Note: the PDK is modified. The flow below ran on IHP SG13G2 with a modified .lib file, in which the cells' delays, pin capacitances and power were randomly rescaled. The results are therefore not those of the original IHP SG13G2. The other PDK files (.lef, .gds, wire RC) are unchanged.

`config.mk`:
```
export PLATFORM = ihp-sg13g2
export DESIGN_NAME = uart_loader
export DESIGN_NICKNAME = d
export VERILOG_FILES = /design/src/rtl/uart_loader.sv
export SDC_FILE = /design/constraint.sdc
export NUM_CORES = 1
export LEC_CHECK = 0
export BUFFER_PORTS_ARGS = -buffer_cell sg13g2_buf_4
export CAP_MARGIN = 20
export CORE_AREA = 30 30 198 201
export DETAILED_ROUTE_END_ITERATION = 7
export DIE_AREA = 0 0 228 231
export LIB_FILES = /design/modified/sg13g2_stdcell_typ_1p20V_25C.lib
export SKIP_CTS_REPAIR_TIMING = 1
export SLEW_MARGIN = 15
export SYNTH_ARGS = -nofsm -noshare
export SYNTH_HDL_FRONTEND = slang
export SYNTH_SLANG_ARGS = --single-unit
export TNS_END_PERCENT = 50
```
`constraint.sdc`:
```
create_clock -name clk -period 3.7 [get_ports clk]
set_input_delay 0.185 -clock clk [delete_from_list [all_inputs] [get_ports clk]]
set_output_delay 0.185 -clock clk [all_outputs]
set_load 0.03 [all_outputs]
```
`src/rtl/uart_loader.sv`:
```
// uart_loader: receives a framed program over UART and writes it into instruction memory.
// Parameter:
//    TIMEOUT    inter-byte timeout in clk cycles while a load frame is in progress
// Ports:
//    clk        system clock, rising edge
//    reset      synchronous active-low reset
//    rx_update  one-cycle strobe, rx_data holds a new received byte
//    rx_data    received byte
//    wr_en      one-cycle instruction-memory write strobe
//    wr_addr    word address of the write
//    wr_data    word to write
//    tx_req     one-cycle send request for the response byte
//    tx_data    response byte (0x06 ACK, 0x15 NAK), valid with tx_req
//    tx_busy    transmitter busy, tx_req is held off while high
//    loading    high while a load frame is in progress
//    cpu_run    high after a successful load, releases the CPU
module uart_loader #(
   parameter int TIMEOUT = 1000000
) (
   input  logic        clk,
   input  logic        reset,
   input  logic        rx_update,
   input  logic [7:0]  rx_data,
   output logic        wr_en,
   output logic [10:0] wr_addr,
   output logic [31:0] wr_data,
   output logic        tx_req,
   output logic [7:0]  tx_data,
   input  logic        tx_busy,
   output logic        loading,
   output logic        cpu_run
);
   localparam int TW = $clog2(TIMEOUT + 1);
   typedef enum logic [2:0] {IDLE, LEN_LO, LEN_HI, DATA, CSUM} state_t;
   state_t state, state_n;
   logic [15:0]   len;
   logic [11:0]   widx;
   logic [1:0]    bcnt;
   logic [23:0]   asm_r;
   logic [7:0]    csum;
   logic [TW-1:0] timer;
   logic          pending;
   logic [7:0]    resp;
   logic          start, resp_v, timeout;
   logic [7:0]    resp_b;
   logic [15:0]   n_len;
   assign n_len   = {rx_data, len[7:0]};
   assign timeout = (state != IDLE) && !rx_update && (timer == TW'(TIMEOUT - 1));
   assign loading = (state != IDLE);
   // Response goes out on the first cycle the transmitter is free.
   assign tx_req  = pending && !tx_busy;
   assign tx_data = resp;
   always_comb begin
      state_n = state;
      start   = 1'b0;
      resp_v  = 1'b0;
      resp_b  = 8'h15;
      if (timeout) begin
         state_n = IDLE;
         resp_v  = 1'b1;
      end else if (rx_update) begin
         case (state)
            IDLE: begin
               start   = (rx_data == 8'hA5);
               state_n = start ? LEN_LO : IDLE;
            end
            LEN_LO: state_n = LEN_HI;
            LEN_HI: begin
               resp_v  = (n_len == 16'd0) || (n_len > 16'd2048);
               state_n = resp_v ? IDLE : DATA;
            end
            DATA: state_n = (bcnt == 2'd3 && {4'd0, widx} == len - 16'd1) ? CSUM : DATA;
            CSUM: begin
               state_n = IDLE;
               resp_v  = 1'b1;
               resp_b  = (rx_data == csum) ? 8'h06 : 8'h15;
            end
            default: state_n = IDLE;
         endcase
      end
   end
   always_ff @(posedge clk) begin
      if (!reset) begin
         state   <= IDLE;
         len     <= '0;
         widx    <= '0;
         bcnt    <= '0;
         asm_r   <= '0;
         csum    <= '0;
         timer   <= '0;
         pending <= 1'b0;
         resp    <= '0;
         wr_en   <= 1'b0;
         wr_addr <= '0;
         wr_data <= '0;
         cpu_run <= 1'b0;
      end else begin
         state <= state_n;
         wr_en <= 1'b0;
         timer <= (rx_update || state == IDLE) ? '0 : timer + 1'b1;
         if (start) begin
            cpu_run <= 1'b0;
            bcnt    <= '0;
            widx    <= '0;
            wr_addr <= '0;
            csum    <= '0;
         end
         if (rx_update && state == LEN_LO) len[7:0] <= rx_data;
         if (rx_update && state == LEN_HI) len[15:8] <= rx_data;
         if (rx_update && state == DATA) begin
            // Little-endian words: bytes shift in from the top, first byte ends in bits 7:0.
            asm_r <= {rx_data, asm_r[23:8]};
            csum  <= csum + rx_data;
            bcnt  <= bcnt + 2'd1;
            if (bcnt == 2'd3) begin
               wr_en   <= 1'b1;
               wr_data <= {rx_data, asm_r};
               wr_addr <= widx[10:0];
               widx    <= widx + 12'd1;
            end
         end
         if (rx_update && state == CSUM) cpu_run <= (rx_data == csum);
         // A fresh response overwrites one still waiting, so only the latest is sent.
         if (resp_v) begin
            pending <= 1'b1;
            resp    <= resp_b;
         end else if (tx_req) begin
            pending <= 1'b0;
         end
      end
   end
endmodule

```
`ihp-sg13g2_excerpts/config.mk`:
```
# Some lines of ihp-sg13g2/config.mk
# A value set with ?= is a default, which the design's own settings replace.
export DONT_USE_CELLS += \
sg13g2_lgcp_1 \
sg13g2_sighold \
sg13g2_slgcp_1 \
sg13g2_dfrbp_2
export IO_PLACER_V ?= Metal2
export IO_PLACER_H ?= Metal3
export MIN_ROUTING_LAYER    ?= Metal2
export MAX_ROUTING_LAYER    ?= Metal5
```
`ihp-sg13g2_excerpts/tech.lef`:
```
# Some lines of ihp-sg13g2/lef/sg13g2_tech.lef
LAYER Metal2
  TYPE ROUTING ;
  DIRECTION VERTICAL ;
  PITCH 0.48 ;
  WIDTH 0.20 ;
END Metal2
LAYER Metal3
  TYPE ROUTING ;
  DIRECTION HORIZONTAL ;
  PITCH 0.42 ;
  WIDTH 0.20 ;
END Metal3
LAYER Metal4
  TYPE ROUTING ;
  DIRECTION VERTICAL ;
  PITCH 0.48 ;
  WIDTH 0.20 ;
END Metal4
LAYER Metal5
  TYPE ROUTING ;
  DIRECTION HORIZONTAL ;
  PITCH 0.42 ;
  WIDTH 0.20 ;
END Metal5
# Some lines of ihp-sg13g2/lef/sg13g2_stdcell.lef
SITE CoreSite
  CLASS CORE ;
  SIZE 0.48 BY 3.78 ;
END CoreSite
```
`ihp-sg13g2_excerpts/setRC.tcl`:
```
# Some lines of ihp-sg13g2/setRC.tcl
# kohm/um and pF/um, for estimates until the routed wires are extracted.
set_layer_rc -layer Metal2 -resistance 2.53519E-03 -capacitance 1.69121E-04
set_layer_rc -layer Metal3 -resistance 1.54329E-03 -capacitance 1.82832E-04
set_layer_rc -layer Metal4 -resistance 6.31424E-04 -capacitance 1.66454E-04
set_layer_rc -layer Metal5 -resistance 6.84051E-04 -capacitance 8.57431E-05
set_wire_rc -signal -resistance 2.07259E-03 -capacitance 1.73072E-04
set_wire_rc -clock -resistance 2.48603E-03 -capacitance 1.44812E-04
```
`ihp-sg13g2_excerpts/modified/cells.lib`:
```
/* modified .lib: these are not the original PDK's values */
/* An excerpt, not the whole library; the values are the modified ones that the flow read. It holds,
   for a selection of cell families, the type with the most total area after synthesis of run 1.
   Some cells of the worst setup path after synthesis of run 1 are included. Some of that path's
   arcs have their delay table, with only the index points near the path's slews and loads. Where
   several tables fit an arc's edges, the slowest sets its delay; tables that set no delay on this
   path are left out. Further tables are examples, with their first few index points only.
   Everything else is left out. */
/* /design/modified/sg13g2_stdcell_typ_1p20V_25C.lib (modified) */
library (sg13g2_stdcell_typ_1p20V_25C) {
  delay_model : table_lookup;
  capacitive_load_unit (1,pf);
  leakage_power_unit : "1pW";
  time_unit : "1ns";
  voltage_unit : "1V";
  nom_voltage : 1.2;
  power_lut_template (POWER_7x7ds1) {
    variable_1 : input_transition_time;
    variable_2 : total_output_net_capacitance;
  }
  lu_table_template (TIMING_DELAY_7x7ds1) {
    variable_1 : input_net_transition;
    variable_2 : total_output_net_capacitance;
  }
  power_lut_template (passive_POWER_7x1ds1) {
    variable_1 : input_transition_time;
  }
  cell (sg13g2_a21oi_1) {
    area : 9.072;
    cell_leakage_power : 57.2385;
    pin (Y) {
      direction : "output";
      function : "!((A1*A2)+B1)";
      internal_power () {
        related_pin : "B1";
        rise_power (POWER_7x7ds1) {
          index_1 ("0.0186, 0.0966, 0.174");
          index_2 ("0.001, 0.0234, 0.039");
          values ( \
            "0.00171973, 0.00206285, 0.0020312", \
            "0.00167415, 0.00187201, 0.00190884", \
            "0.00179224, 0.00181331, 0.00185893" \
          );
        }
      }
    }
    pin (A1) {
      direction : "input";
      capacitance : 0.00250155;
    }
    pin (A2) {
      direction : "input";
      capacitance : 0.00253108;
    }
    pin (B1) {
      direction : "input";
      capacitance : 0.00238898;
    }
  }
  cell (sg13g2_a21oi_2) {
    area : 14.5152;
    pin (Y) {
      direction : "output";
      function : "!((A1*A2)+B1)";
      timing () {
        related_pin : "A2";
        timing_sense : negative_unate;
        timing_type : combinational;
        cell_fall (TIMING_DELAY_7x7ds1) {
          index_1 ("0.0186, 0.0966, 0.174, 0.3294");
          index_2 ("0.001, 0.0468");
          values ( \
            "0.0537571, 0.182061", \
            "0.0906847, 0.231412", \
            "0.11436, 0.274006", \
            "0.146903, 0.344348" \
          );
        }
      }
    }
    pin (A1) {
      direction : "input";
      capacitance : 0.00482482;
    }
    pin (A2) {
      direction : "input";
      capacitance : 0.00504663;
    }
    pin (B1) {
      direction : "input";
      capacitance : 0.00468129;
    }
  }
  cell (sg13g2_a221oi_1) {
    area : 14.5152;
    pin (Y) {
      direction : "output";
      function : "!((A1*A2)+(B1*B2)+C1)";
      timing () {
        related_pin : "B2";
        timing_sense : negative_unate;
        timing_type : combinational;
        when : "(A1 * !A2 * B1 * !C1)";
        cell_rise (TIMING_DELAY_7x7ds1) {
          index_1 ("0.0186, 0.0966");
          index_2 ("0.001, 0.0234, 0.039");
          values ( \
            "0.141684, 0.405108, 0.586282", \
            "0.179872, 0.445619, 0.627232" \
          );
        }
      }
    }
    pin (A1) {
      direction : "input";
      capacitance : 0.00246224;
    }
    pin (A2) {
      direction : "input";
      capacitance : 0.00249205;
    }
    pin (B1) {
      direction : "input";
      capacitance : 0.00242736;
    }
    pin (B2) {
      direction : "input";
      capacitance : 0.00250709;
    }
    pin (C1) {
      direction : "input";
      capacitance : 0.0023704;
    }
  }
  cell (sg13g2_a22oi_1) {
    area : 10.8486;
    pin (Y) {
      direction : "output";
      function : "!((A1*A2)+(B1*B2))";
      timing () {
        related_pin : "A1";
        timing_sense : negative_unate;
        timing_type : combinational;
        when : "(A2 * B1)";
        cell_fall (TIMING_DELAY_7x7ds1) {
          index_1 ("0.0186, 0.0966, 0.174");
          index_2 ("0.001, 0.0234, 0.039");
          values ( \
            "0.0587252, 0.184364, 0.269083", \
            "0.100434, 0.239856, 0.325124", \
            "0.127336, 0.289237, 0.378798" \
          );
        }
      }
    }
    pin (A1) {
      direction : "input";
      capacitance : 0.002576;
    }
    pin (A2) {
      direction : "input";
      capacitance : 0.00256942;
    }
    pin (B1) {
      direction : "input";
      capacitance : 0.00252143;
    }
    pin (B2) {
      direction : "input";
      capacitance : 0.00250277;
    }
  }
  cell (sg13g2_and2_1) {
    area : 9.072;
    cell_leakage_power : 99.0792;
    pin (X) {
      direction : "output";
      function : "(A*B)";
      timing () {
        related_pin : "A";
        timing_sense : positive_unate;
        timing_type : combinational;
        cell_rise (TIMING_DELAY_7x7ds1) {
          index_1 ("0.0186, 0.0966, 0.174");
          index_2 ("0.001, 0.0234, 0.039");
          values ( \
            "0.0464082, 0.0945574, 0.125149", \
            "0.068941, 0.117772, 0.14831", \
            "0.0837277, 0.133136, 0.163834" \
          );
        }
      }
    }
    pin (A) {
      direction : "input";
      capacitance : 0.00261884;
    }
    pin (B) {
      direction : "input";
      capacitance : 0.0026122;
    }
  }
  cell (sg13g2_buf_1) {
    area : 7.2576;
    cell_leakage_power : 56.2617;
    pin (X) {
      direction : "output";
      function : "A";
      timing () {
        related_pin : "A";
        timing_sense : positive_unate;
        timing_type : combinational;
        cell_rise (TIMING_DELAY_7x7ds1) {
          index_1 ("0.0186, 0.0966");
          index_2 ("0.001, 0.0234");
          values ( \
            "0.0352876, 0.0818736", \
            "0.0589118, 0.105952" \
          );
        }
      }
    }
    pin (A) {
      direction : "input";
      capacitance : 0.00219549;
    }
  }
  cell (sg13g2_dfrbpq_1) {
    area : 48.9888;
    cell_leakage_power : 439.044;
    pin (Q) {
      direction : "output";
      function : "IQ";
      timing () {
        related_pin : "CLK";
        timing_sense : non_unate;
        timing_type : rising_edge;
        cell_rise (TIMING_DELAY_7x7ds1) {
          index_1 ("0.0186, 0.0966");
          index_2 ("0.001, 0.0234");
          values ( \
            "0.203206, 0.288023", \
            "0.252048, 0.337613" \
          );
        }
      }
    }
    pin (CLK) {
      direction : "input";
      capacitance : 0.00221574;
      internal_power () {
        rise_power (passive_POWER_7x1ds1) {
          index_1 ("0.0186, 0.0966, 0.174");
          values ( \
            "0.00751182, 0.00724914, 0.00726709" \
          );
        }
      }
    }
    pin (D) {
      direction : "input";
      capacitance : 0.0011357;
    }
    pin (RESET_B) {
      direction : "input";
      capacitance : 0.00406933;
    }
    ff (IQ,IQN) {
      clear : "RESET_B'";
      clocked_on : "CLK";
      next_state : "D";
    }
  }
  cell (sg13g2_inv_1) {
    area : 5.4432;
    cell_leakage_power : 51.6626;
    pin (Y) {
      direction : "output";
      function : "!(A)";
      timing () {
        related_pin : "A";
        timing_sense : negative_unate;
        timing_type : combinational;
        cell_rise (TIMING_DELAY_7x7ds1) {
          index_1 ("0.0186, 0.0966");
          index_2 ("0.001, 0.0234");
          values ( \
            "0.0222099, 0.0916887", \
            "0.0430201, 0.137569" \
          );
        }
      }
    }
    pin (A) {
      direction : "input";
      capacitance : 0.00249468;
    }
  }
  cell (sg13g2_mux2_1) {
    area : 18.144;
    cell_leakage_power : 172.437;
    pin (X) {
      direction : "output";
      function : "(!S*A0)+(S*A1)";
      timing () {
        related_pin : "A0";
        timing_sense : positive_unate;
        timing_type : combinational;
        cell_rise (TIMING_DELAY_7x7ds1) {
          index_1 ("0.0186, 0.0966");
          index_2 ("0.001, 0.0234, 0.039");
          values ( \
            "0.102647, 0.1944, 0.252074", \
            "0.148788, 0.240974, 0.298773" \
          );
        }
      }
    }
    pin (A0) {
      direction : "input";
      capacitance : 0.00247469;
    }
    pin (A1) {
      direction : "input";
      capacitance : 0.0025673;
    }
    pin (S) {
      direction : "input";
      capacitance : 0.00449478;
    }
  }
  cell (sg13g2_nand2_1) {
    area : 7.2576;
    cell_leakage_power : 59.3093;
    pin (Y) {
      direction : "output";
      function : "!(A*B)";
      timing () {
        related_pin : "A";
        timing_sense : negative_unate;
        timing_type : combinational;
        cell_rise (TIMING_DELAY_7x7ds1) {
          index_1 ("0.0186, 0.0966, 0.174");
          index_2 ("0.001, 0.0234");
          values ( \
            "0.0174929, 0.0668824", \
            "0.0336533, 0.099725", \
            "0.0417181, 0.125747" \
          );
        }
      }
      internal_power () {
        related_pin : "B";
        rise_power (POWER_7x7ds1) {
          index_1 ("0.0186, 0.0966");
          index_2 ("0.001, 0.0234");
          values ( \
            "0.00230178, 0.00247588", \
            "0.00212177, 0.00231524" \
          );
        }
      }
    }
    pin (A) {
      direction : "input";
      capacitance : 0.00216445;
    }
    pin (B) {
      direction : "input";
      capacitance : 0.00223359;
    }
  }
  cell (sg13g2_nor2_1) {
    area : 7.2576;
    cell_leakage_power : 38.974;
    pin (Y) {
      direction : "output";
      function : "!(A+B)";
    }
    pin (A) {
      direction : "input";
      capacitance : 0.00288865;
    }
    pin (B) {
      direction : "input";
      capacitance : 0.00277311;
    }
  }
  cell (sg13g2_nor2_2) {
    area : 10.8864;
    pin (Y) {
      direction : "output";
      function : "!(A+B)";
      timing () {
        related_pin : "B";
        timing_sense : negative_unate;
        timing_type : combinational;
        cell_rise (TIMING_DELAY_7x7ds1) {
          index_1 ("0.0186, 0.0966, 0.174");
          index_2 ("0.001, 0.0234");
          values ( \
            "0.0279548, 0.0893855", \
            "0.0464264, 0.119918", \
            "0.0559314, 0.145452" \
          );
        }
      }
    }
    pin (A) {
      direction : "input";
      capacitance : 0.00551315;
    }
    pin (B) {
      direction : "input";
      capacitance : 0.0053241;
    }
  }
  cell (sg13g2_nor3_2) {
    area : 16.3296;
    pin (Y) {
      direction : "output";
      function : "!(A+B+C)";
      timing () {
        related_pin : "B";
        timing_sense : negative_unate;
        timing_type : combinational;
        cell_rise (TIMING_DELAY_7x7ds1) {
          index_1 ("0.0186, 0.0966, 0.174");
          index_2 ("0.001, 0.0468, 0.078");
          values ( \
            "0.0582278, 0.242455, 0.36598", \
            "0.0803192, 0.268639, 0.392652", \
            "0.0934245, 0.292208, 0.416457" \
          );
        }
      }
    }
    pin (A) {
      direction : "input";
      capacitance : 0.00547171;
    }
    pin (B) {
      direction : "input";
      capacitance : 0.00546421;
    }
    pin (C) {
      direction : "input";
      capacitance : 0.00529326;
    }
  }
  cell (sg13g2_o21ai_1) {
    area : 9.072;
    cell_leakage_power : 72.1848;
    pin (Y) {
      direction : "output";
      function : "!((A1+A2)*B1)";
      timing () {
        related_pin : "A1";
        timing_sense : negative_unate;
        timing_type : combinational;
        cell_rise (TIMING_DELAY_7x7ds1) {
          index_1 ("0.0186, 0.0966");
          index_2 ("0.001, 0.0234, 0.039");
          values ( \
            "0.0621626, 0.207973, 0.307815", \
            "0.0886739, 0.23811, 0.338215" \
          );
        }
      }
    }
    pin (A1) {
      direction : "input";
      capacitance : 0.00252866;
    }
    pin (A2) {
      direction : "input";
      capacitance : 0.00250545;
    }
    pin (B1) {
      direction : "input";
      capacitance : 0.00240722;
    }
  }
  cell (sg13g2_or2_1) {
    area : 9.072;
    cell_leakage_power : 56.2985;
    pin (X) {
      direction : "output";
      function : "(A+B)";
      timing () {
        related_pin : "A";
        timing_sense : positive_unate;
        timing_type : combinational;
        cell_rise (TIMING_DELAY_7x7ds1) {
          index_1 ("0.0186, 0.0966, 0.174");
          index_2 ("0.001, 0.0234, 0.039");
          values ( \
            "0.0462207, 0.10032, 0.135935", \
            "0.0766949, 0.131223, 0.166881", \
            "0.0963475, 0.151588, 0.187213" \
          );
        }
      }
    }
    pin (A) {
      direction : "input";
      capacitance : 0.00195031;
    }
    pin (B) {
      direction : "input";
      capacitance : 0.00181472;
    }
  }
  cell (sg13g2_tiehi) {
    area : 7.2576;
    cell_leakage_power : 47.6142;
    pin (L_HI) {
      direction : "output";
      function : "1";
    }
  }
  cell (sg13g2_xnor2_1) {
    area : 14.5152;
    cell_leakage_power : 79.8545;
    pin (Y) {
      direction : "output";
      function : "!(A^B)";
    }
    pin (A) {
      direction : "input";
      capacitance : 0.00455365;
    }
    pin (B) {
      direction : "input";
      capacitance : 0.00412153;
    }
  }
  cell (sg13g2_xor2_1) {
    area : 14.5152;
    pin (X) {
      direction : "output";
      function : "(A^B)";
      timing () {
        related_pin : "B";
        timing_sense : positive_unate;
        timing_type : combinational;
        when : "!A";
        cell_rise (TIMING_DELAY_7x7ds1) {
          index_1 ("0.0186, 0.0966, 0.174");
          index_2 ("0.001, 0.0234");
          values ( \
            "0.0860876, 0.233849", \
            "0.122102, 0.272361", \
            "0.146588, 0.296935" \
          );
        }
      }
    }
    pin (A) {
      direction : "input";
      capacitance : 0.00465367;
    }
    pin (B) {
      direction : "input";
      capacitance : 0.00415984;
    }
  }
}
```
(results with the modified .lib)
The excerpt's cells in the synthesized netlist of run 1
{"lib_cell": "dfrbpq_1", "n": 134, "area_um2": 6564.5}
{"lib_cell": "nand2_1", "n": 174, "area_um2": 1262.8}
{"lib_cell": "a21oi_1", "n": 104, "area_um2": 943.5}
{"lib_cell": "nor2_1", "n": 58, "area_um2": 420.9}
{"lib_cell": "buf_1", "n": 55, "area_um2": 399.2}
{"lib_cell": "xnor2_1", "n": 23, "area_um2": 333.8}
{"lib_cell": "xor2_1", "n": 22, "area_um2": 319.3}
{"lib_cell": "o21ai_1", "n": 30, "area_um2": 272.2}
{"lib_cell": "inv_1", "n": 24, "area_um2": 130.6}
{"lib_cell": "mux2_1", "n": 6, "area_um2": 108.9}
{"lib_cell": "a221oi_1", "n": 6, "area_um2": 87.1}
{"lib_cell": "or2_1", "n": 9, "area_um2": 81.6}
{"lib_cell": "and2_1", "n": 6, "area_um2": 54.4}
{"lib_cell": "a22oi_1", "n": 5, "area_um2": 54.2}
{"lib_cell": "nor3_2", "n": 2, "area_um2": 32.7}
{"lib_cell": "a21oi_2", "n": 2, "area_um2": 29.0}
{"lib_cell": "nor2_2", "n": 2, "area_um2": 21.8}
{"lib_cell": "tiehi", "n": 1, "area_um2": 7.3}
{"lib_cell": "types not in the excerpt (19)", "n": 121, "area_um2": 1326.3}
{"lib_cell": "total", "n": 784, "area_um2": 12450.2}

Cell delays on the worst setup path before layout of run 1
No wires, ideal clock.
{"block": "synth_launch", "path_kind": "reg-to-reg", "launch_clk_at_ns": 0.0000}
{"lib_cell": "dfrbpq_1", "arc": "CLK to Q", "edge_in_out": "rise to rise", "input_slew_ns": 0.0000, "output_load_pF": 0.0143, "arc_delay_ns": 0.2419}
{"lib_cell": "a22oi_1", "arc": "A1 to Y", "edge_in_out": "rise to fall", "input_slew_ns": 0.0888, "output_load_pF": 0.0024, "arc_delay_ns": 0.1052}
{"lib_cell": "a221oi_1", "arc": "B2 to Y", "edge_in_out": "fall to rise", "input_slew_ns": 0.0749, "output_load_pF": 0.0121, "arc_delay_ns": 0.3006}
{"lib_cell": "a21oi_2", "arc": "A2 to Y", "edge_in_out": "rise to fall", "input_slew_ns": 0.2898, "output_load_pF": 0.0052, "arc_delay_ns": 0.1558}
{"lib_cell": "nor2_2", "arc": "B to Y", "edge_in_out": "fall to rise", "input_slew_ns": 0.0890, "output_load_pF": 0.0084, "arc_delay_ns": 0.0684}
{"lib_cell": "xor2_1", "arc": "B to X", "edge_in_out": "rise to rise", "input_slew_ns": 0.0576, "output_load_pF": 0.0051, "arc_delay_ns": 0.1315}
{"lib_cell": "a21oi_2", "arc": "A2 to Y", "edge_in_out": "rise to fall", "input_slew_ns": 0.0809, "output_load_pF": 0.0055, "arc_delay_ns": 0.0967}
{"lib_cell": "nor3_2", "arc": "B to Y", "edge_in_out": "fall to rise", "input_slew_ns": 0.0558, "output_load_pF": 0.0011, "arc_delay_ns": 0.0693}
{"block": "synth_path_end", "arrival_ns": 1.1694, "required_time_ns": 3.5379, "setup_slack_ns": 2.3684}

(results with the modified .lib)
==> results of run 1 <==
[final cells by class]
cell class / count / share of cell area (%)
multi-input combinational: 562 / 33.0
clock buffer: 55 / 9.81
timing repair buffer: 121 / 8.42
tie: 138 / 6.35
sequential: 134 / 41.6
inverter: 24 / 0.828
[per-layer routing]
| layer | up-vias | track usage (%) |
|---|---|---|
| Metal1 | 3081 | - |
| Metal5 | - | 0 |
| Metal4 | 2 | 0 |
| Metal2 | 2474 | 14.5 |
| Metal3 | 77 | 9.93 |
[final timing paths]
check | endpoint | cells after the start
max reg2reg | wr_data[25]$_SDFFE_PN0P_ | 8
min reg2reg | wr_data[4]$_SDFFE_PN0P_ | 2
min | widx[1]$_SDFF_PN0_ | 2
max | wr_data[25]$_SDFFE_PN0P_ | 8
[state kept, by name, summed over array words and instances (netlist names)]
register,flops
len,16
pending,1
csum,8
wr_addr,11
bcnt,2
wr_data,32
timer,20
cpu_run,1
tx_data,3
state,3
wr_en,1
widx,12
asm_r,24
[through the flow]
stage / utilization, % / area (um2) / hold slack, ns / cells / power [mW]
final: 55.4 / 15800 / 0.0872 / 1034 / 3.20
after global routing: 55.4 / 15800 / 0.0631 / 1034 / 3.30
after CTS: 55.4 / 15800 / 0.0655 / 1034 / 3.22
after floorplan: - / 13400 / 0.315 / 920 / 1.39
after global placement: 49.9 / 14200 / 0.340 / 979 / 1.40
after detailed placement: 49.9 / 14200 / 0.343 / 979 / 1.40
[power by group through the flow]
stage                     combinational [mW]  sequential, mW  clock (mW)
after CTS                             0.0588            1.34        1.82
final                                 0.0609            1.34        1.80
after detailed placement              0.0586            1.35           0
after global routing                  0.0700            1.34        1.90
after floorplan                       0.0414            1.35           0
after global placement                0.0586            1.35           0
[synthesized netlist by cell type (7+ instances only)]
library cell  number
buf_1             55
nand3_1           29
nand2b_1          12
nor4_1            10
nor2_1            58
xor2_1            22
dfrbpq_1         134
o21ai_1           30
or2_1              9
nor3_1            18
a21oi_1          104
nand3b_1           7
xnor2_1           23
inv_1             24
nand4_1           14
nand2_1          174
[kinds of logic (layout without fill, tap and decap cells)]
family                    after synthesis  in the layout  synth area share, %
and+or+nand+nor                       360            360                 24.2
DFF                                   134            134                 52.7
muxes                                   6              6                0.874
other                                   2            138                0.117
xor gates and xnor gates               45             45                 5.25
AOI/OAI and AO/OA                     151            151                 11.5
buffers and inverters                  86            200                 5.33
==> out/metrics.cfg, run 1 <==
[outcome]
run_status=finished with violations
failed_checks=fanout limit

[yosys]
postSynthCellCount=784
yosysWarnings=1
synth.top_cell.area_share_pct=52.7
synth_area_um2=12500
synth.largest_area_cell=dfrbpq_1
ys_seq_elements=134
synth_seq_area_share_pct=52.7
netlist-cell-type-count=37
synthesis.area_per_instance_um2=15.9
synth_ff_type=dfrbpq_1
synth_area_leaders=dfrbpq_1, nand2_1, a21oi_1

[final_layout]
layout.cells.most_common=nand2_1
diodes=0
seqCellArea_um2=6560
post_route_cells_drive_above_1_share_pct=11.6
layout_common_cells=nand2_1, dfrbpq_1, tiehi, a21oi_1, buf_1
area_growth_pct=26.7
multi_input_area_um2=5210
fin_nets=1042
layout.filler_cells=1602

[run]
cap_violations=0

[drt]
route.antenna.remaining_nets=0
routedLengthmetal2_um=12100
remaining_drc_errors=0
first_iter_violations=180
detail_route.first_pass.iterations=4
vias=5634
detail_route.vias_per_cell=5.45
metal3WireLength_um=10500
topRoutingLayerUsed=Metal5
detail_route.wl_per_cell_um=22.3
metal4_wirelength_um=462
finalWirelength_um=23100

[floorplan]
floorplan.initialDensity_pct=43.7
placement_rows=45
fp.dieArea_um2=52700
tap-cell-count=0
die_w_um=228
ioPinCount=67
dieHeight_um=231
fp.coreArea_um2=28500

[hold_path]
hp-start=reset
hold_path_class=primary input to flop

[worst_setup_path]
worstSetupStartpointType=flop
worst_setup_path_end_kind=flop
type_of_the_worst_setup_path=flop to flop
critical_path.max_fanout=8
crit_path_frequent_cell=buf_1
cpMaxStageDelayCell=nor2_1
crit-reg2reg-launch=state[2]$_SDFFE_PP0P_
cp_max_stage_delay_ns=0.27
timing.critical_path.max_delay_family=simple AND/OR/NAND/NOR gates
worst-r2r-setup-slack_ns=2.17
timing.critical_path.arrival_ns=1.60
setup.worst_path.start=state[2]$_SDFFE_PP0P_
worst-endpoint-required_ns=3.77
path_buf_inv=4
timing.critical_path.cells=nand3b_1, nor2_1, buf_1, buf_1, buf_1, buf_1, nand2_1, a21oi_1

[sta]
fin_crit_sh_pct=41.3
finalClockSkew_ns=0.00502
rsz_0062_raised_after_global_routing=false
slew_viol_final=0
drv_fanout=1
fin_ws_ns=2.17
report.final.setup_viol=0
worst_slew_pin_slew_ns=0.421
max_slew_margin_pct=83.2
hold_viol=0
tns_ns=0
layout_min_cycle_time_ns=1.53
fmaxAchievable_mhz=654

[global_route]
grt_antenna_before_repair=0
wire_length_of_the_first_global_routing_pass_um=37400
grt_start_max_net_pins=17
gr-total-overflow=0
first_global_vias=5939
overall_routing_resource_usage_pct=6.01

[clock_network]
tritoncts.num_buffers=49
clock-root-buffer=buf_8
cts_tree=done
cts_max_level=5
clk_pin_slew_worst_setup_hold_paths_ns=0.02
cts.sinks=134
worst_skew_pair.late_latency_ns=0.25
max-clock-path-buffers=3

[power_and_ir_drop]
swShare_pct=16.8
p_leak_nw=685
switching_power_uw=538
seqPwrFrac_pct=41.9
power-per-cell-area_nw_per_um2=203
worst_ir_drop_vdd_v=0.00713
share_comb_of_total_power_pct=1.9
cellInternalPower_mw=2.66
power.clock.fraction_pct=56.2

[placement]
buffer_ports.inserted=62
dp_hpwl_um=17400
dp_slack_ns=2.13
gp_congestion=0.493

(Power assumes the default switching activity.)
==> inputs of run 2 (changes only) <==
--- a/config.mk
+++ b/config.mk
@@ -5,11 +5,12 @@
 export SDC_FILE = /design/constraint.sdc
 export NUM_CORES = 1
 export LEC_CHECK = 0
+export ABC_AREA = 1
 export BUFFER_PORTS_ARGS = -buffer_cell sg13g2_buf_4
 export CAP_MARGIN = 20
-export CORE_AREA = 30 30 198 201
+export CORE_AREA = 30 30 194 197
 export DETAILED_ROUTE_END_ITERATION = 7
-export DIE_AREA = 0 0 228 231
+export DIE_AREA = 0 0 224 227
 export LIB_FILES = /design/modified/sg13g2_stdcell_typ_1p20V_25C.lib
 export SKIP_CTS_REPAIR_TIMING = 1
 export SLEW_MARGIN = 15
==> constraint.sdc (replaced) <==
create_clock -name clk -period 1.5 [get_ports clk]
set_input_delay 0.075 -clock clk [delete_from_list [all_inputs] [get_ports clk]]
set_output_delay 0.075 -clock clk [all_outputs]
set_load 0.03 [all_outputs]
(results with the modified .lib)
==> run 2 against run 1 <==
Net effect: the flow still finishes with violations (fanout limit); maximum frequency increased by 6.8%; synthesized area decreased by 5.1%; cell area fell by 1.5%; clock skew rose by 0.013 ns; combinational power rose to 2.5 times the previous value.
==> out/metrics.cfg, run 2 <==
[worst_setup_path]
worstSetupStartpointType=flop
crit-reg2reg-launch=timer[0]$_SDFF_PP0_
number_of_cells_on_the_worst_reg_to_reg_path=15  ; +7
cp_max_stage_delay_ns=0.24  ; -0.03 ns
crit_path_frequent_cell=nor2_2
worst-endpoint-required_ns=1.60  ; -2.17 ns
path_buf_inv=2  ; -2
timing.critical_path.cells=nand2_2, nor2_2, nand2_2, nor2_2, nand3_1, nor2_2, nand4_1, nor2_2, nand4_1, nor2_2, nand4_1, buf_2, nand2b_2, nand2_2, inv_2
path_depth=15  ; +7
critical_path.max_fanout=4  ; -4
setup.worst_path.start=timer[0]$_SDFF_PP0_
worst_setup_path_end_kind=flop
regToRegEndpoint=timer[19]$_SDFF_PP0_
worst-r2r-setup-slack_ns=0.07  ; -2.10 ns
timing.critical_path.max_delay_family=simple AND/OR/NAND/NOR gates
timing.critical_path.arrival_ns=1.53  ; -0.07 ns
setup.worst_path.end=timer[19]$_SDFF_PP0_
type_of_the_worst_setup_path=flop to flop
cpMaxStageDelayCell=dfrbpq_2

[clock_network]
cts.sinks=134  ; unchanged
worst_skew_pair.late_latency_ns=0.25  ; about the same
clock-root-buffer=buf_8
max-clock-path-buffers=3  ; unchanged
cts_tree=done
tritoncts.num_buffers=49  ; unchanged
clk_pin_slew_worst_setup_hold_paths_ns=0.02  ; about the same
cts_max_level=5  ; unchanged

[final_layout]
area_growth_pct=31.6
instances_no_fill=1071  ; +3.6%
layout.cells.most_common=tiehi
layout.cell_area.non_filler_um2=15500  ; -1.5%
post_route_cells_drive_above_1_share_pct=12.8  ; +1.2 points
final_core_utilization_pct=57.1  ; +1.7 points
layout_common_cells=tiehi, dfrbpq_1, nand2_1, inv_1, o21ai_1
fin_nets=1079  ; +3.6%
max_reg_flops=32  ; unchanged
largest_register=wr_data
diodes=0  ; unchanged
reg.largest.list=wr_data (32), asm_r (24), timer (20)

[drt]
vias=5600  ; -0.60%
detail_route.first_pass.iterations=4  ; unchanged
remaining_drc_errors=0  ; unchanged
finalWirelength_um=22600  ; -2.1%
detail_route.wl_per_cell_um=21.1  ; -5.5%
first_iter_violations=195  ; +8.3%
route.antenna.remaining_nets=0  ; unchanged
detail_route.vias_per_cell=5.23  ; -4.0%

[yosys]
post-synth-top-count-cell=dfrbpq_1
synth_ff_type=dfrbpq_1
synth_seq_area_share_pct=55.6  ; +2.8 points
postSynthCellCount=786  ; +0.26%
synth.top_cell.area_share_pct=55.6  ; +2.8 points
synth_area_um2=11800  ; -5.1%
synth_area_leaders=dfrbpq_1, o21ai_1, nand2_1
ys_top_cells_by_count=dfrbpq_1, nand2_1, inv_1
synthesis.area_per_instance_um2=15.0  ; -5.4%
yosysWarnings=1  ; unchanged
ys_seq_elements=134  ; unchanged
netlist-cell-type-count=30  ; -19%
synth.largest_area_cell=dfrbpq_1

[floorplan]
fp.dieArea_um2=50800  ; -3.5%
fp.coreArea_um2=27200  ; -4.5%
floorplan.initialDensity_pct=43.4  ; -0.30 points
tap-cell-count=0  ; unchanged
die_w_um=224  ; -1.8%
ioPinCount=67  ; unchanged
placement_rows=44  ; -2.2%
dieHeight_um=227  ; -1.7%

[placement]
buffer_ports.inserted=62  ; unchanged
detailed_place.area_um2=13800  ; -2.8%
gp_congestion=0.505  ; +2.5%
dp_cells=1000  ; +2.1%
dp_hpwl_um=17300  ; -0.88%

[sta]
worst_slew_pin_slew_ns=0.212  ; -0.208 ns
finalClockSkew_ns=0.0185  ; +0.0134 ns
layout_min_cycle_time_ns=1.43  ; -0.0970 ns
fmaxAchievable_mhz=698  ; +6.8%
rsz_0062_raised_after_global_routing=true
max_slew_margin_pct=91.5  ; +8.3 points
report.final.setup_viol=0  ; unchanged
fin_crit_sh_pct=95.5  ; +54 points
drv_fanout=1  ; unchanged
slew_viol_final=0  ; unchanged
hold_viol=0  ; unchanged

[global_route]
gr-total-overflow=0  ; unchanged
first_global_vias=5650  ; -4.9%
wire_length_of_the_first_global_routing_pass_um=35500  ; -5.2%
grt_start_max_net_pins=17  ; unchanged
grt_antenna_before_repair=0  ; unchanged
overall_routing_resource_usage_pct=5.96  ; -0.047 points

[run]
cap_violations=0  ; unchanged

[hold_path]
hold_path_class=primary input to flop

[outcome]
run_status=finished with violations
failed_checks=fanout limit

[power_and_ir_drop]
worst_ir_drop_vdd_v=0.00685  ; -3.8%
p_leak_nw=635  ; -7.3%
power-per-cell-area_nw_per_um2=507  ; +150%

-- run 2: how the worst min path moves through the flow --
stage / startpoint / end / slack [ns] / depth (start not counted)
after floorplan: rx_data[7] / wr_data[31]$_SDFFE_PN0P_ / 0.20 / 2
after global placement: reset / asm_r[19]$_SDFFE_PN0P_ / 0.25 / 3
after detailed placement: reset / asm_r[19]$_SDFFE_PN0P_ / 0.25 / 3
after CTS: reset / asm_r[19]$_SDFFE_PN0P_ / -0.01 / 3
after global routing: rx_data[7] / asm_r[23]$_SDFFE_PN0P_ / 0.007 / 3
final: rx_data[3] / asm_r[19]$_SDFFE_PN0P_ / 0.05 / 3
-- run 2: where the power goes --
group	switching [mW]	internal [mW]	total (mW)
Clock	1.21	3.22	4.43
Sequential	0.000133	3.30	3.30
Combinational	0.110	0.0433	0.153
Total	1.32	6.57	7.88
-- run 2: cell families (layout without fill, tap and decap cells) --
kind of cell	after synthesis	count (layout)	synth area share, %
and+or+nand+nor	302	302	21.5
DFF	134	134	55.6
other	2	138	0.123
xor gates and xnor gates	6	6	0.737
buffers and inverters	163	312	8.17
AOI/OAI and AO/OA	179	179	13.9
-- run 2: area by class of cell --
type / instances / area [um2]
Clock buffer: 55 / 1550
Tie cell: 138 / 1000
Multi-Input combinational cell: 487 / 4290
Inverter: 124 / 682
Timing Repair Buffer: 133 / 1460
Fill cell: 1530 / 11700
Sequential cell: 134 / 6570
-- run 2: per-stage QoR --
step                hold WS [ns]  total power, mW  setup slack (ns)  TNS, ns
floorplan                  0.200             3.41             0.165        0
global placement           0.247             3.46             0.144        0
detailed placement         0.250             3.46            0.0821        0
CTS                     -0.00975             7.93            0.0774        0
global route             0.00725             8.15           -0.0844   -0.265
finish                    0.0454             7.88            0.0678        0
-- run 2: worst register-to-register path, stage delays in order (launching register included) --
cell and delay (ns):
dfrbpq_2 0.24, nand2_2 0.05, nor2_2 0.07, nand2_2 0.05, nor2_2 0.07, nand3_1 0.10, nor2_2 0.08, nand4_1 0.11
nor2_2 0.09, nand4_1 0.11, nor2_2 0.10, nand4_1 0.08, buf_2 0.07, nand2b_2 0.02, nand2_2 0.03, inv_2 0.02
-- run 2: per-layer routing --
| layer | track usage (%) | wire length, um |
|---|---|---|
| Metal2 | 13.6 | 11400 |
| Metal3 | 10.5 | 10700 |
| Metal4 | 0 | 396 |
| Metal5 | 0 | 0 |
==> inputs of run 3 (changes only) <==
--- a/config.mk
+++ b/config.mk
@@ -12,6 +12,7 @@
 export DETAILED_ROUTE_END_ITERATION = 7
 export DIE_AREA = 0 0 224 227
 export LIB_FILES = /design/modified/sg13g2_stdcell_typ_1p20V_25C.lib
+export RECOVER_POWER = 100
 export SKIP_CTS_REPAIR_TIMING = 1
 export SLEW_MARGIN = 15
 export SYNTH_ARGS = -nofsm -noshare
(results with the modified .lib)
==> run 3 against run 2 <==
Net effect: maximum frequency decreased by 0.18%; cell area decreased by 2.4%; the run still ends with fanout limit unresolved; highest routed layer unchanged; global-route usage unchanged; critical path type unchanged.
==> out/metrics.cfg, run 3 (synthesized netlist as in run 2, its figures left out) <==
[global_route]
grt_antenna_before_repair=0  ; unchanged
first_global_vias=5650  ; unchanged
gr-total-overflow=0  ; unchanged
grt_start_max_net_pins=17  ; unchanged
wire_length_of_the_first_global_routing_pass_um=35500  ; unchanged
overall_routing_resource_usage_pct=5.96  ; unchanged

[sta]
slew_viol_final=0  ; unchanged
layout_min_cycle_time_ns=1.43  ; +0.00263 ns
drv_fanout=1  ; unchanged
fin_crit_sh_pct=95.7  ; +0.18 points
finalClockSkew_ns=0.0180  ; -0.000435 ns
hold_viol=0  ; unchanged
worst_slew_pin_slew_ns=0.188  ; -0.0242 ns
finalHoldWorstSlack_ns=0.0458  ; +0.000381 ns
rsz_0062_raised_after_global_routing=true
max_slew_margin_pct=92.5  ; +0.96 points
fmaxAchievable_mhz=697  ; -0.18%
report.final.setup_viol=0  ; unchanged

[hold_path]
hold_path_class=primary input to flop
hold_depth=3  ; unchanged

[drt]
route.antenna.remaining_nets=0  ; unchanged
finalWirelength_um=22600  ; about the same
remaining_drc_errors=0  ; unchanged
detail_route.first_pass.iterations=4  ; unchanged
first_iter_violations=187  ; -4.1%
vias=5591  ; -0.16%
routedLengthmetal2_um=11300  ; -1.0%
detail_route.wl_per_cell_um=21.1  ; about the same
metal4_wirelength_um=550  ; +39%
metal3WireLength_um=10700  ; -0.32%
topRoutingLayerUsed=Metal4
detail_route.vias_per_cell=5.22  ; -0.16%

[final_layout]
post_route_cells_drive_above_1_share_pct=7.94  ; -4.9 points
layout.cells.most_common=tiehi
final_core_utilization_pct=55.7  ; -1.4 points
largest_register=wr_data
reg.largest.list=wr_data (32), asm_r (24), timer (20)
layout.filler_cells=1570  ; +2.6%
multi_input_area_um2=4290  ; unchanged
instances_no_fill=1071  ; unchanged
seqCellArea_um2=6570  ; unchanged
area_growth_pct=28.4
fin_nets=1079  ; unchanged
diodes=0  ; unchanged
layout.cell_area.non_filler_um2=15200  ; -2.4%
max_reg_flops=32  ; unchanged
layout_common_cells=tiehi, dfrbpq_1, nand2_1, inv_1, buf_1

[placement]
detailed_place.area_um2=13800  ; unchanged
dp_hpwl_um=17300  ; unchanged
dp_cells=1000  ; unchanged
buffer_ports.inserted=62  ; unchanged
gp_congestion=0.505  ; unchanged

[floorplan]
fp.dieArea_um2=50800  ; unchanged
floorplan.initialDensity_pct=43.4  ; unchanged
fp.coreArea_um2=27200  ; unchanged
dieHeight_um=227  ; unchanged
die_w_um=224  ; unchanged
ioPinCount=67  ; unchanged
placement_rows=44  ; unchanged
tap-cell-count=0  ; unchanged

[outcome]
failed_checks=fanout limit
run_status=finished with violations

[power_and_ir_drop]
share_comb_of_total_power_pct=1.9  ; about the same
worst_ir_drop_vdd_v=0.00614  ; -10%
power.clock.fraction_pct=56.2  ; about the same
cellInternalPower_mw=6.56  ; about the same
p_total_mw=7.88  ; about the same
swShare_pct=16.7  ; +0.025 points
seqPwrFrac_pct=41.9  ; about the same
p_leak_nw=646  ; +1.7%
switching_power_mw=1.32  ; +0.17%
power-per-cell-area_nw_per_um2=520  ; +2.5%

[clock_network]
clock-root-buffer=buf_8
cts.sinks=134  ; unchanged
cts_tree=done
max-clock-path-buffers=3  ; unchanged
clk_pin_slew_worst_setup_hold_paths_ns=0.02  ; about the same
cts_max_level=5  ; unchanged
worst_skew_pair.late_latency_ns=0.25  ; about the same
tritoncts.num_buffers=49  ; unchanged

[worst_setup_path]
worst_setup_path_end_kind=flop
critical_path.max_fanout=4  ; unchanged
worst-endpoint-required_ns=1.60  ; about the same
type_of_the_worst_setup_path=flop to flop
worstSetupStartpointType=flop
number_of_cells_on_the_worst_reg_to_reg_path=15  ; unchanged
timing.critical_path.arrival_ns=1.53  ; about the same

[run]
cap_violations=0  ; unchanged

[run 3: worst max-delay path, cell delays in order, from the launching register on]
cell and delay (ns):
dfrbpq_2 0.24, nand2_2 0.05, nor2_2 0.07, nand2_2 0.05
nor2_2 0.07, nand3_1 0.10, nor2_2 0.08, nand4_1 0.11
nor2_2 0.09, nand4_1 0.11, nor2_2 0.10, nand4_1 0.08
buf_2 0.07, nand2b_2 0.02, nand2_2 0.03, inv_2 0.02
[run 3: layout make-up]
type	instances	area share [%]
tie	138	6.60
timing repair buffer	133	7.12
inverter	124	4.50
sequential	134	43.3
clock buffer	55	10.2
multi-input combinational	487	28.3
[run 3: power by group through the flow]
stage          registers (mW)  clock network [mW]  logic, mW
2_1_floorplan            3.32                   0     0.0887
3_3_place_gp             3.32                   0      0.142
3_5_place_dp             3.32                   0      0.142
4_1_cts                  3.30                4.48      0.142
5_1_grt                  3.30                4.67      0.176
6_report                 3.30                4.43      0.152
[run 3: worst paths after layout]
path,start,endpoint,slack (ns)
max,timer[0]$_SDFF_PP0_,timer[19]$_SDFF_PP0_,0.07
min,rx_data[5],asm_r[21]$_SDFFE_PN0P_,0.05
max reg2reg,timer[0]$_SDFF_PP0_,timer[19]$_SDFF_PP0_,0.07
min reg2reg,timer[0]$_SDFF_PP0_,timer[0]$_SDFF_PP0_,0.32
[run 3: per-stage QoR]
stage	setup TNS, ns	setup slack [ns]
2_1_floorplan	0	0.165
3_3_place_gp	0	0.144
3_5_place_dp	0	0.0821
4_1_cts	0	0.0774
5_1_grt	-0.265	-0.0844
6_report	0	0.0651
[run 3: metal layers]
| metal | vias up | GRT usage (%) |
|---|---|---|
| Metal2 | 2422 | 13.6 |
| Metal4 | 0 | 0 |
| Metal3 | 72 | 10.5 |
| Metal5 | - | 0 |
| Metal1 | 3097 | - |
